$ cat src/rtl/uart_rx_fifo.sv
// Oversampling UART receiver with start/parity/stop validation, feeding a
// two-entry FIFO read through a valid/ack handshake.
module uart_rx_fifo #(
  parameter int OSR  = 16,
  parameter int DIVW = 12
) (
  input  logic            clk,
  input  logic            rst,
  input  logic            i_rxd,
  input  logic            i_en,
  input  logic [DIVW-1:0] i_div,
  input  logic            i_par_en,
  input  logic            i_par_odd,
  input  logic            i_ack,
  input  logic            i_clr_err,
  output logic [7:0]      o_dat,
  output logic            o_vld,
  output logic            o_full,
  output logic            o_ferr,
  output logic            o_perr,
  output logic            o_ovr,
  output logic            o_busy
);

  typedef enum logic [2:0] {S_IDLE, S_START, S_DATA, S_PAR, S_STOP, S_BRK} state_t;

  localparam int            PW      = $clog2(OSR);
  localparam logic [PW-1:0] HALF_M1 = PW'(OSR / 2 - 1);
  localparam logic [PW-1:0] FULL_M1 = PW'(OSR - 1);

  state_t          state, state_nx;
  logic            sync1, sync2;
  logic [2:0]      maj_sr;
  logic            rxf, rxf_q;
  logic [DIVW-1:0] div_m1, tick_cnt;
  logic            tick, sample, start_det, start_mid;
  logic [PW-1:0]   phase;
  logic [2:0]      bit_cnt;
  logic [7:0]      shreg;
  logic            bad;
  logic            push, ferr_set, perr_set;

  logic [7:0]      mem [2];
  logic            wr_ptr, rd_ptr;
  logic [1:0]      cnt;
  logic            pop, wr_ok, ovr_set;

  // Input conditioning: two-flop synchroniser, then a majority vote over
  // three tick-spaced samples so a single bad sample never reaches the FSM.
  // NOTE: sequential state is always assigned with <= so every flop samples
  // the pre-edge value of its sources, independent of statement order.
  always_ff @(posedge clk) begin
    if (rst) begin
      sync1  <= 1'b1;
      sync2  <= 1'b1;
      maj_sr <= 3'b111;
      rxf_q  <= 1'b1;
    end else begin
      sync1 <= i_rxd;
      sync2 <= sync1;
      rxf_q <= rxf;
      if (tick) maj_sr <= {maj_sr[1:0], sync2};
    end
  end

  assign rxf = (maj_sr[0] & maj_sr[1]) | (maj_sr[0] & maj_sr[2]) | (maj_sr[1] & maj_sr[2]);

  // Tick generator; the >= compare keeps it sane if i_div shrinks mid-count.
  assign div_m1    = (i_div == '0) ? '0 : i_div - 1'b1;
  assign tick      = (tick_cnt >= div_m1);
  assign start_det = (state == S_IDLE) && i_en && rxf_q && !rxf;
  assign sample    = tick && (phase == FULL_M1);
  assign start_mid = tick && (state == S_START) && (phase == HALF_M1);

  always_ff @(posedge clk) begin
    if (rst)                    tick_cnt <= '0;
    else if (start_det || tick) tick_cnt <= '0;
    else                        tick_cnt <= tick_cnt + 1'b1;
  end

  always_ff @(posedge clk) begin
    if (rst) state <= S_IDLE;
    else     state <= state_nx;
  end

  // NOTE: every signal driven here gets a default first, so no path through
  // the case can leave one unassigned and infer a latch.
  always_comb begin
    state_nx = state;
    push     = 1'b0;
    ferr_set = 1'b0;
    perr_set = 1'b0;
    unique case (state)
      S_IDLE:  if (start_det) state_nx = S_START;
      S_START: if (start_mid) state_nx = rxf ? S_IDLE : S_DATA;
      S_DATA:  if (sample && bit_cnt == 3'd7) state_nx = i_par_en ? S_PAR : S_STOP;
      S_PAR:   if (sample) state_nx = S_STOP;
      S_STOP: begin
        if (sample) begin
          if (rxf) begin
            state_nx = S_IDLE;
            perr_set = bad;
            push     = !bad;
          end else begin
            state_nx = S_BRK;
            ferr_set = 1'b1;
            perr_set = bad;
          end
        end
      end
      S_BRK:   if (rxf) state_nx = S_IDLE;
      default: state_nx = S_IDLE;
    endcase
    // Disable aborts any frame without side effects.
    if (!i_en) begin
      state_nx = S_IDLE;
      push     = 1'b0;
      ferr_set = 1'b0;
      perr_set = 1'b0;
    end
  end

  always_ff @(posedge clk) begin
    if (rst) begin
      phase   <= '0;
      bit_cnt <= '0;
      shreg   <= '0;
      bad     <= 1'b0;
    end else if (state == S_IDLE) begin
      phase   <= '0;
      bit_cnt <= '0;
      bad     <= 1'b0;
    end else if (tick) begin
      phase <= (sample || start_mid) ? '0 : phase + 1'b1;
      if (sample && state == S_DATA) begin
        shreg   <= {rxf, shreg[7:1]};
        bit_cnt <= bit_cnt + 1'b1;
      end
      if (sample && state == S_PAR) bad <= ((^shreg) ^ rxf) != i_par_odd;
    end
  end

  // FIFO: a pop frees the head slot first, so push-while-full-with-pop fits.
  assign pop     = i_ack && (cnt != 2'd0);
  assign wr_ok   = push && ((cnt != 2'd2) || pop);
  assign ovr_set = push && (cnt == 2'd2) && !pop;

  // NOTE: the two storage entries are reset so o_dat is a defined 8'h00
  // out of reset rather than whatever the array powered up with.
  always_ff @(posedge clk) begin
    if (rst) begin
      mem[0] <= '0;
      mem[1] <= '0;
      wr_ptr <= 1'b0;
      rd_ptr <= 1'b0;
      cnt    <= 2'd0;
    end else begin
      if (wr_ok) begin
        mem[wr_ptr] <= shreg;
        wr_ptr      <= ~wr_ptr;
      end
      if (pop) rd_ptr <= ~rd_ptr;
      unique case ({wr_ok, pop})
        2'b10:   cnt <= cnt + 2'd1;
        2'b01:   cnt <= cnt - 2'd1;
        default: cnt <= cnt;
      endcase
    end
  end

  // Sticky flags; a new error in the clear cycle wins.
  always_ff @(posedge clk) begin
    if (rst) begin
      o_ferr <= 1'b0;
      o_perr <= 1'b0;
      o_ovr  <= 1'b0;
    end else begin
      o_ferr <= ferr_set | (o_ferr & ~i_clr_err);
      o_perr <= perr_set | (o_perr & ~i_clr_err);
      o_ovr  <= ovr_set  | (o_ovr  & ~i_clr_err);
    end
  end

  assign o_dat  = mem[rd_ptr];
  assign o_vld  = (cnt != 2'd0);
  assign o_full = (cnt == 2'd2);
  assign o_busy = (state != S_IDLE);

endmodule

$ cat config.mk
export PLATFORM = asap7
export DESIGN_NAME = uart_rx_fifo
export DESIGN_NICKNAME = d
export VERILOG_FILES = /design/src/rtl/uart_rx_fifo.sv
export SDC_FILE = /design/constraint.sdc
export NUM_CORES = 1
export LEC_CHECK = 0
export BUFFER_PORTS_ARGS = -buffer_cell BUFx4_ASAP7_75t_R
export CORE_UTILIZATION = 48
export CORNER = BC
export CTS_BUF_LIST = BUFx8_ASAP7_75t_R BUFx16f_ASAP7_75t_R
export CTS_CLUSTER_SIZE = 20
export DETAILED_ROUTE_END_ITERATION = 7
export PLACE_DENSITY = 0.77
export SLEW_MARGIN = 40
export SYNTH_ARGS = -nofsm -noshare
export SYNTH_HDL_FRONTEND = slang
export SYNTH_SLANG_ARGS = --single-unit
$ cat constraint.sdc
# times in ps, capacitances in fF
create_clock -name clk -period 280 [get_ports clk]
set_clock_uncertainty 20 [all_clocks]
set_input_delay 14 -clock clk [delete_from_list [all_inputs] [get_ports clk]]
set_output_delay 14 -clock clk [all_outputs]
set_load 0.5 [all_outputs]
==> flow_metrics.tcl, run 1 <==
set metrics [dict create \
    die-area_um2 162.8 \
    grt.total_usage_pct 7.325 \
    crit_path_max_incr_delay_ps 47 \
    synth-async-reset-ratio_pct 0 \
    cts_tree "done" \
    die_y_um 12.76 \
    seq_area_um2 17.80 \
    route.top_layer_used "M5" \
    relSlewSlack_pct 67.67 \
    grt_pass1_vias 3853 \
    place_congestion 0.5585 \
    cp_common_cell "OR3x1" \
    antenna_left 0 \
    io_pins 34 \
    overflow 0 \
    ys_seq_elements 61 \
    fin_tns_setup_ps 0 \
    cp.depth 11 \
    coreArea_um2 112.6 \
    numPortBuffers 33 \
    netlist_area_um2 55.59 \
    clock-root-buffer "BUFx8" \
    stdcell_area_um2 67.02 \
    syn-mean-instance-area_um2 0.1281 \
    drt_pass1_iterations 4 \
    drc 0 \
    drt-m2-wl_um 368 \
    hp-class "in -> reg" \
    syn_nets 454 \
    critPathKind "reg -> reg" \
    postLayoutCoreUtil_pct 59.53 \
    critPathTopFamily "simple AND/OR/NAND/NOR gates" \
    wl_m4_um 53 \
    grt_max_degree 31 \
    crit_arrival_ps 290 \
    htreeDepth 3 \
    crit_required_ps 291 \
    end_kind "register" \
    cellPowerDensity_nw_per_um2 10780 \
    die_w_um 12.76 \
    crit_chain "OR3x1 -> AO221x1 -> AND4x1 -> OR3x1 -> AOI221x1 -> AOI21x1 -> BUFx6f -> OR3x2 -> BUFx3 -> NOR3x1 -> OR2x2" \
    clock_latency_ps 40 \
    worstSetupStartpointType "register" \
    power_leakage_nw 47.28 \
    startpoint "tick_cnt[0]" \
    status "finished, final reports clean" \
    wl_per_cell_um 1.537 \
    cts_made_buffers 9 \
    wl_m3_um 482 \
    rows 39 \
    wl_um 925 \
    final_common_cell "DFFHQNx1" \
    crit_path_end "phase[3]" \
    clock_sinks 61 \
    period_share_pct 99.47 \
    critPathBufInv 2 \
    areaGrowthSynthToFinish_pct 20.56 \
    worstReg2RegStart "tick_cnt[0]" \
    start_util_pct 49.38 \
    final_hold_viol_count 0 \
    setup_viol 0 \
    hpwlAfterDp_um 717.1 \
    rsz0062_at_grt "true" \
    max_cap_viol_count 0 \
    clock_path_buffers 2 \
    n_fill_cell 563 \
    viasPerCell 6.465 \
    synth_cells 434 \
    peakVddDrop_uv 5477 \
    clk_pin_slew_ps 12 \
    max_freq_ghz 3.590 \
    placed_area_um2 63.45 \
    grt_pass1_wl_um 1619 \
    multi_input_area_um2 33.29 \
    synth_top_flop_cell "DFFHQNx1" \
    mostFrequentLayoutCells "DFFHQNx1, BUFx3, INVx1, NAND2x1, BUFx4" \
    r2r_cells 11 \
    drt_iter0_drc 75 \
    rrSetupSlack_ps 1 \
    diodes 0 \
    vias 3892 \
    ys_seq_area_share_pct 32.00 \
    drive_above_1_share_pct 43.32 \
    slew_violations 0 \
    timing.rr.end "phase[3]" \
    fin_crit_ps 278.5 \
    synth_cell_types 44 \
    ys_warn_count 1 \
    crit_slowest_cell "DFFHQNx2" \
    path_max_fanout 6 \
    tightest_slew_ps 103.5 \
    nNetsFinal 539 \
]
## logic make-up after synthesis
logic type | synth area share, %
AND/OR/NAND/NOR | 34.12
AO/OA/AOI/OAI | 18.99
XOR/XNOR | 6.189
flip-flops | 32.00
adder cells (fa/ha/maj) | 0.4721
buffers and inverters | 8.235
## area by class of cell
class | count | share of cell area (%)
clock buffers | 11 | 3.089
clock inverters | 5 | 0.4133
inverters | 47 | 3.067
multi-input cells | 301 | 49.66
flip-flops and latches | 61 | 26.56
well taps | 78 | 3.394
repair buffers | 99 | 13.81
## report_power, final
| group | total [mW] | switching [mW] | leakage [nW] | internal, mW |
|---|---|---|---|---|
| Combinational | 0.0649 | 0.0289 | 35.4 | 0.0360 |
| Sequential | 0.333 | 0.00189 | 9.87 | 0.332 |
| Clock | 0.324 | 0.126 | 2.00 | 0.198 |
| Total | 0.723 | 0.157 | 47.3 | 0.565 |
## cells in the mapped netlist (3+ instances only)
| cell | number | area, um2 |
|---|---|---|
| NOR3x1 | 5 | 0.8019 |
| OR5x1 | 5 | 0.5832 |
| XOR2x2 | 3 | 0.4811 |
| OR3x1 | 28 | 2.449 |
| XNOR2x2 | 13 | 2.085 |
| OA21x2 | 18 | 1.837 |
| INVx1 | 47 | 2.056 |
| AND4x1 | 6 | 0.6124 |
| OR4x1 | 7 | 0.7144 |
| OAI21x1 | 11 | 1.283 |
| OAI22x1 | 9 | 1.312 |
| XOR2x1 | 4 | 0.6998 |
| OA211x2 | 12 | 1.400 |
| AND3x4 | 8 | 1.633 |
| AO221x1 | 6 | 0.8748 |
| AND2x2 | 14 | 1.225 |
| AOI21x1 | 3 | 0.3499 |
| DFFHQNx1 | 61 | 17.79 |
| NOR2x1 | 28 | 2.449 |
| BUFx2 | 17 | 1.239 |
| OR2x2 | 25 | 2.187 |
| NAND2x1 | 40 | 3.499 |
| AO32x1 | 3 | 0.3499 |
| AO21x2 | 3 | 0.3062 |
| AND3x1 | 16 | 1.400 |
| BUFx6f | 7 | 1.021 |
| AO21x1 | 13 | 1.137 |
## state kept, by name, indices dropped and copies added, names as in the netlist, named ones only
register	cells
o_ovr	1
wr_ptr	1
phase	4
state	3
rd_ptr	1
cnt	2
rxf_q	1
sync2	1
o_perr	1
bit_cnt	3
shreg	8
bad	1
tick_cnt	12
o_ferr	1
maj_sr	3
mem	16
sync1	1
## worst min-delay path by stage
| stage | start | endpoint | cells after the start |
|---|---|---|---|
| 4_1_cts | i_clr_err | o_perr | 5 |
| 2_1_floorplan | i_rxd | sync1 | 1 |
| 3_5_place_dp | sync1 | sync2 | 1 |
| 6_report | i_clr_err | o_ovr | 5 |
| 3_3_place_gp | sync1 | sync2 | 1 |
| 5_1_grt | i_clr_err | o_perr | 5 |
## metal layers
metal | GRT usage, % | up-vias
M1 | - | 1642
M2 | 15.33 | 2105
M3 | 15.77 | 119
M4 | 1.895 | 26
M5 | 2.608 | 0
M6 | 0 | 0
M7 | 0 | -
## what timing repair did
action                                  CTS  global route
hold endpoints to repair                 27             0
setup buffers                             3             1
gates resized for setup                   0             0
endpoints found under the setup margin   20            27
hold buffers                             12             0
pin swaps                                 9             6
## worst reg2reg max path, stage delays in order, from the launching register on
cell      delay (ps)
DFFHQNx2          47
OR3x1             23
AO221x1           22
AND4x1            12
OR3x1             21
AOI221x1          16
AOI21x1           20
BUFx6f            20
OR3x2             29
BUFx3             16
NOR3x1             8
OR2x2             15
## metrics by stage
stage                     instances  hold WS, ps  worst slack (ps)  power (mW)
after global placement          570        11.06            -33.63      0.4037
after detailed placement        570        10.99            -37.19      0.4045
after global routing            602        1.904            -5.845      0.7382
final                           602        2.182             1.476      0.7226
after floorplan                 434       -1.449            -1.538      0.3799
after CTS                       601        1.245            -1.264      0.7260
Note: power is estimated with default switching activity, not from simulation.
==> run 2: changes to the inputs <==
--- a/config.mk
+++ b/config.mk
@@ -6,12 +6,13 @@
 export NUM_CORES = 1
 export LEC_CHECK = 0
 export BUFFER_PORTS_ARGS = -buffer_cell BUFx4_ASAP7_75t_R
+export CORE_ASPECT_RATIO = 1.4
 export CORE_UTILIZATION = 48
 export CORNER = BC
 export CTS_BUF_LIST = BUFx8_ASAP7_75t_R BUFx16f_ASAP7_75t_R
 export CTS_CLUSTER_SIZE = 20
 export DETAILED_ROUTE_END_ITERATION = 7
-export PLACE_DENSITY = 0.77
+export PLACE_DENSITY = 0.74
 export SLEW_MARGIN = 40
 export SYNTH_ARGS = -nofsm -noshare
 export SYNTH_HDL_FRONTEND = slang
==> constraint.sdc (replaced) <==
# times in ps, capacitances in fF
create_clock -name clk -period 290 [get_ports clk]
set_clock_uncertainty 20 [all_clocks]
set_input_delay 14.5 -clock clk [delete_from_list [all_inputs] [get_ports clk]]
set_output_delay 14.5 -clock clk [all_outputs]
set_load 0.5 [all_outputs]
==> flow_metrics.tcl, run 2 (synthesized netlist as in run 1, its figures left out) <==
set metrics [dict create \
    crit_arrival_ps 298 \
    crit_path_max_incr_delay_ps 45 \
    mostFrequentLayoutCells "DFFHQNx1, INVx1, NAND2x1, BUFx4, BUFx3" \
    die_w_um 11.10 \
    drt_iter0_drc 62 \
    rrSetupSlack_ps 7 \
    clk_pin_slew_ps 11 \
    diodes 0 \
    worstHoldStart "i_clr_err" \
    crit_chain "OR3x1 -> AO221x1 -> AND4x1 -> OR3x1 -> AOI221x1 -> AOI21x1 -> BUFx6f -> OR3x2 -> OA211x2 -> OR2x2" \
    top_regs "mem x16, tick_cnt x12, shreg x8" \
    start_util_pct 49.64 \
    rows 46 \
    cp_common_cell "OR3x1" \
    drc 0 \
    wl_um 916 \
    cellPowerDensity_nw_per_um2 10480 \
    clock_sinks 61 \
    drt_pass1_iterations 3 \
    power_leakage_nw 45.79 \
    worstReg2RegStart "tick_cnt[0]" \
    wl_per_cell_um 1.522 \
    cts_tree "done" \
    tightest_slew_ps 102.2 \
    setup_viol 0 \
    nNetsFinal 525 \
    largest_reg_flops 16 \
    final_hold_viol_count 0 \
    status "finished, final reports clean" \
    final_common_cell "DFFHQNx1" \
    critPathKind "reg -> reg" \
    fin_crit_ps 282.8 \
    critPathBufInv 1 \
    coreArea_um2 112.0 \
    hold-path-cell-count 5 \
    fin_tns_setup_ps 0 \
    clock-root-buffer "BUFx8" \
    antenna_left 0 \
    htreeDepth 3 \
    crit_required_ps 306 \
    die-area_um2 163.5 \
    cts_made_buffers 9 \
    die_y_um 14.73 \
    overflow 0 \
    crit_slowest_cell "DFFHQNx1" \
    relSlewSlack_pct 68.05 \
    areaGrowthSynthToFinish_pct 19.09 \
    critPathTopFamily "simple AND/OR/NAND/NOR gates" \
    top_register "mem" \
    viasPerCell 6.292 \
    timing.rr.end "phase[3]" \
    grt_max_degree 31 \
    path_max_fanout 9 \
    period_share_pct 97.51 \
    place_congestion 0.5234 \
    whs_endpoint "o_ferr" \
    ctsResizeCount 0 \
    n_fill_cell 593 \
    postLayoutCoreUtil_pct 59.11 \
    max_freq_ghz 3.536 \
    r2r_cells 10 \
    io_pins 34 \
    hpwlAfterDp_um 728.3 \
    max_cap_viol_count 0 \
    vias 3788 \
    peakVddDrop_uv 3404 \
    grt.total_usage_pct 7.293 \
    clock_path_buffers 2 \
    clock_latency_ps 41 \
    grt_pass1_wl_um 1554 \
    drive_above_1_share_pct 41.37 \
    numPortBuffers 33 \
    hp-class "in -> reg" \
    power_uw 694.0 \
    slew_violations 0 \
    worstSetupStartpointType "register" \
    grt_pass1_vias 3875 \
    end_kind "register" \
    holdWs_ps 0.8343 \
    rsz0062_at_grt "false" \
]
==> run 2: changes by cell type in the layout (fill, tap and decap cells not counted), moves of 2 or more <==
cell	previous run	this run
INVx2	4	1
BUFx6f	5	7
BUFx3	49	32
INVx3	0	3
==> run 2: final cells by class <==
class,count,area (um2),area share (%)
multi-input combinational,301,33.23,50.19
sequential,61,17.79,26.87
timing repair buffer,85,8.136,12.29
tap,92,2.683,4.052
inverter,47,2.056,3.105
clock buffer,10,1.895,2.863
clock inverter,6,0.4228,0.6386
==> run 2: worst max-delay path by stage <==
stage                      from  cells after the start        end
floorplan           tick_cnt[0]                     11  mem[0][6]
finish              tick_cnt[0]                     10   phase[3]
global route        tick_cnt[0]                     10   phase[3]
global placement       i_div[4]                     12   shreg[3]
detailed placement     i_div[3]                     13   shreg[5]
CTS                 tick_cnt[2]                     10   phase[3]
==> run 2: through the flow <==
step,std cells,area [um2],setup slack (ps)
4_1_cts,601,66.12,7.523
5_1_grt,602,66.21,0.03067
6_report,602,66.21,7.211
3_3_place_gp,572,62.85,-13.99
3_5_place_dp,572,62.85,-17.47
2_1_floorplan,434,55.59,6.763
==> run 2: what timing repair did <==
action	in CTS	in global routing
endpoints found under the setup margin	0	5
setup buffers	0	1
hold buffers	13	0
endpoints found under the hold margin	24	0
==> run 2: routing by layer <==
metal	global-route usage (%)	routed length (um)
M7	0	0
M4	2.296	42
M6	0	0
M3	17.87	537
M2	11.85	309
M5	2.896	26
==> run 2: tightest hold or removal path, cell delays in order <==
cell,delay [ps]
BUFx2,10
BUFx4,16
BUFx2,14
OR3x1,12
OAI21x1,5
==> run 2: power breakdown <==
group	switching, mW	total, mW	internal [mW]
combinational	0.0277	0.0604	0.0327
clock	0.132	0.312	0.180
sequential	0.00183	0.322	0.320
total	0.161	0.694	0.533
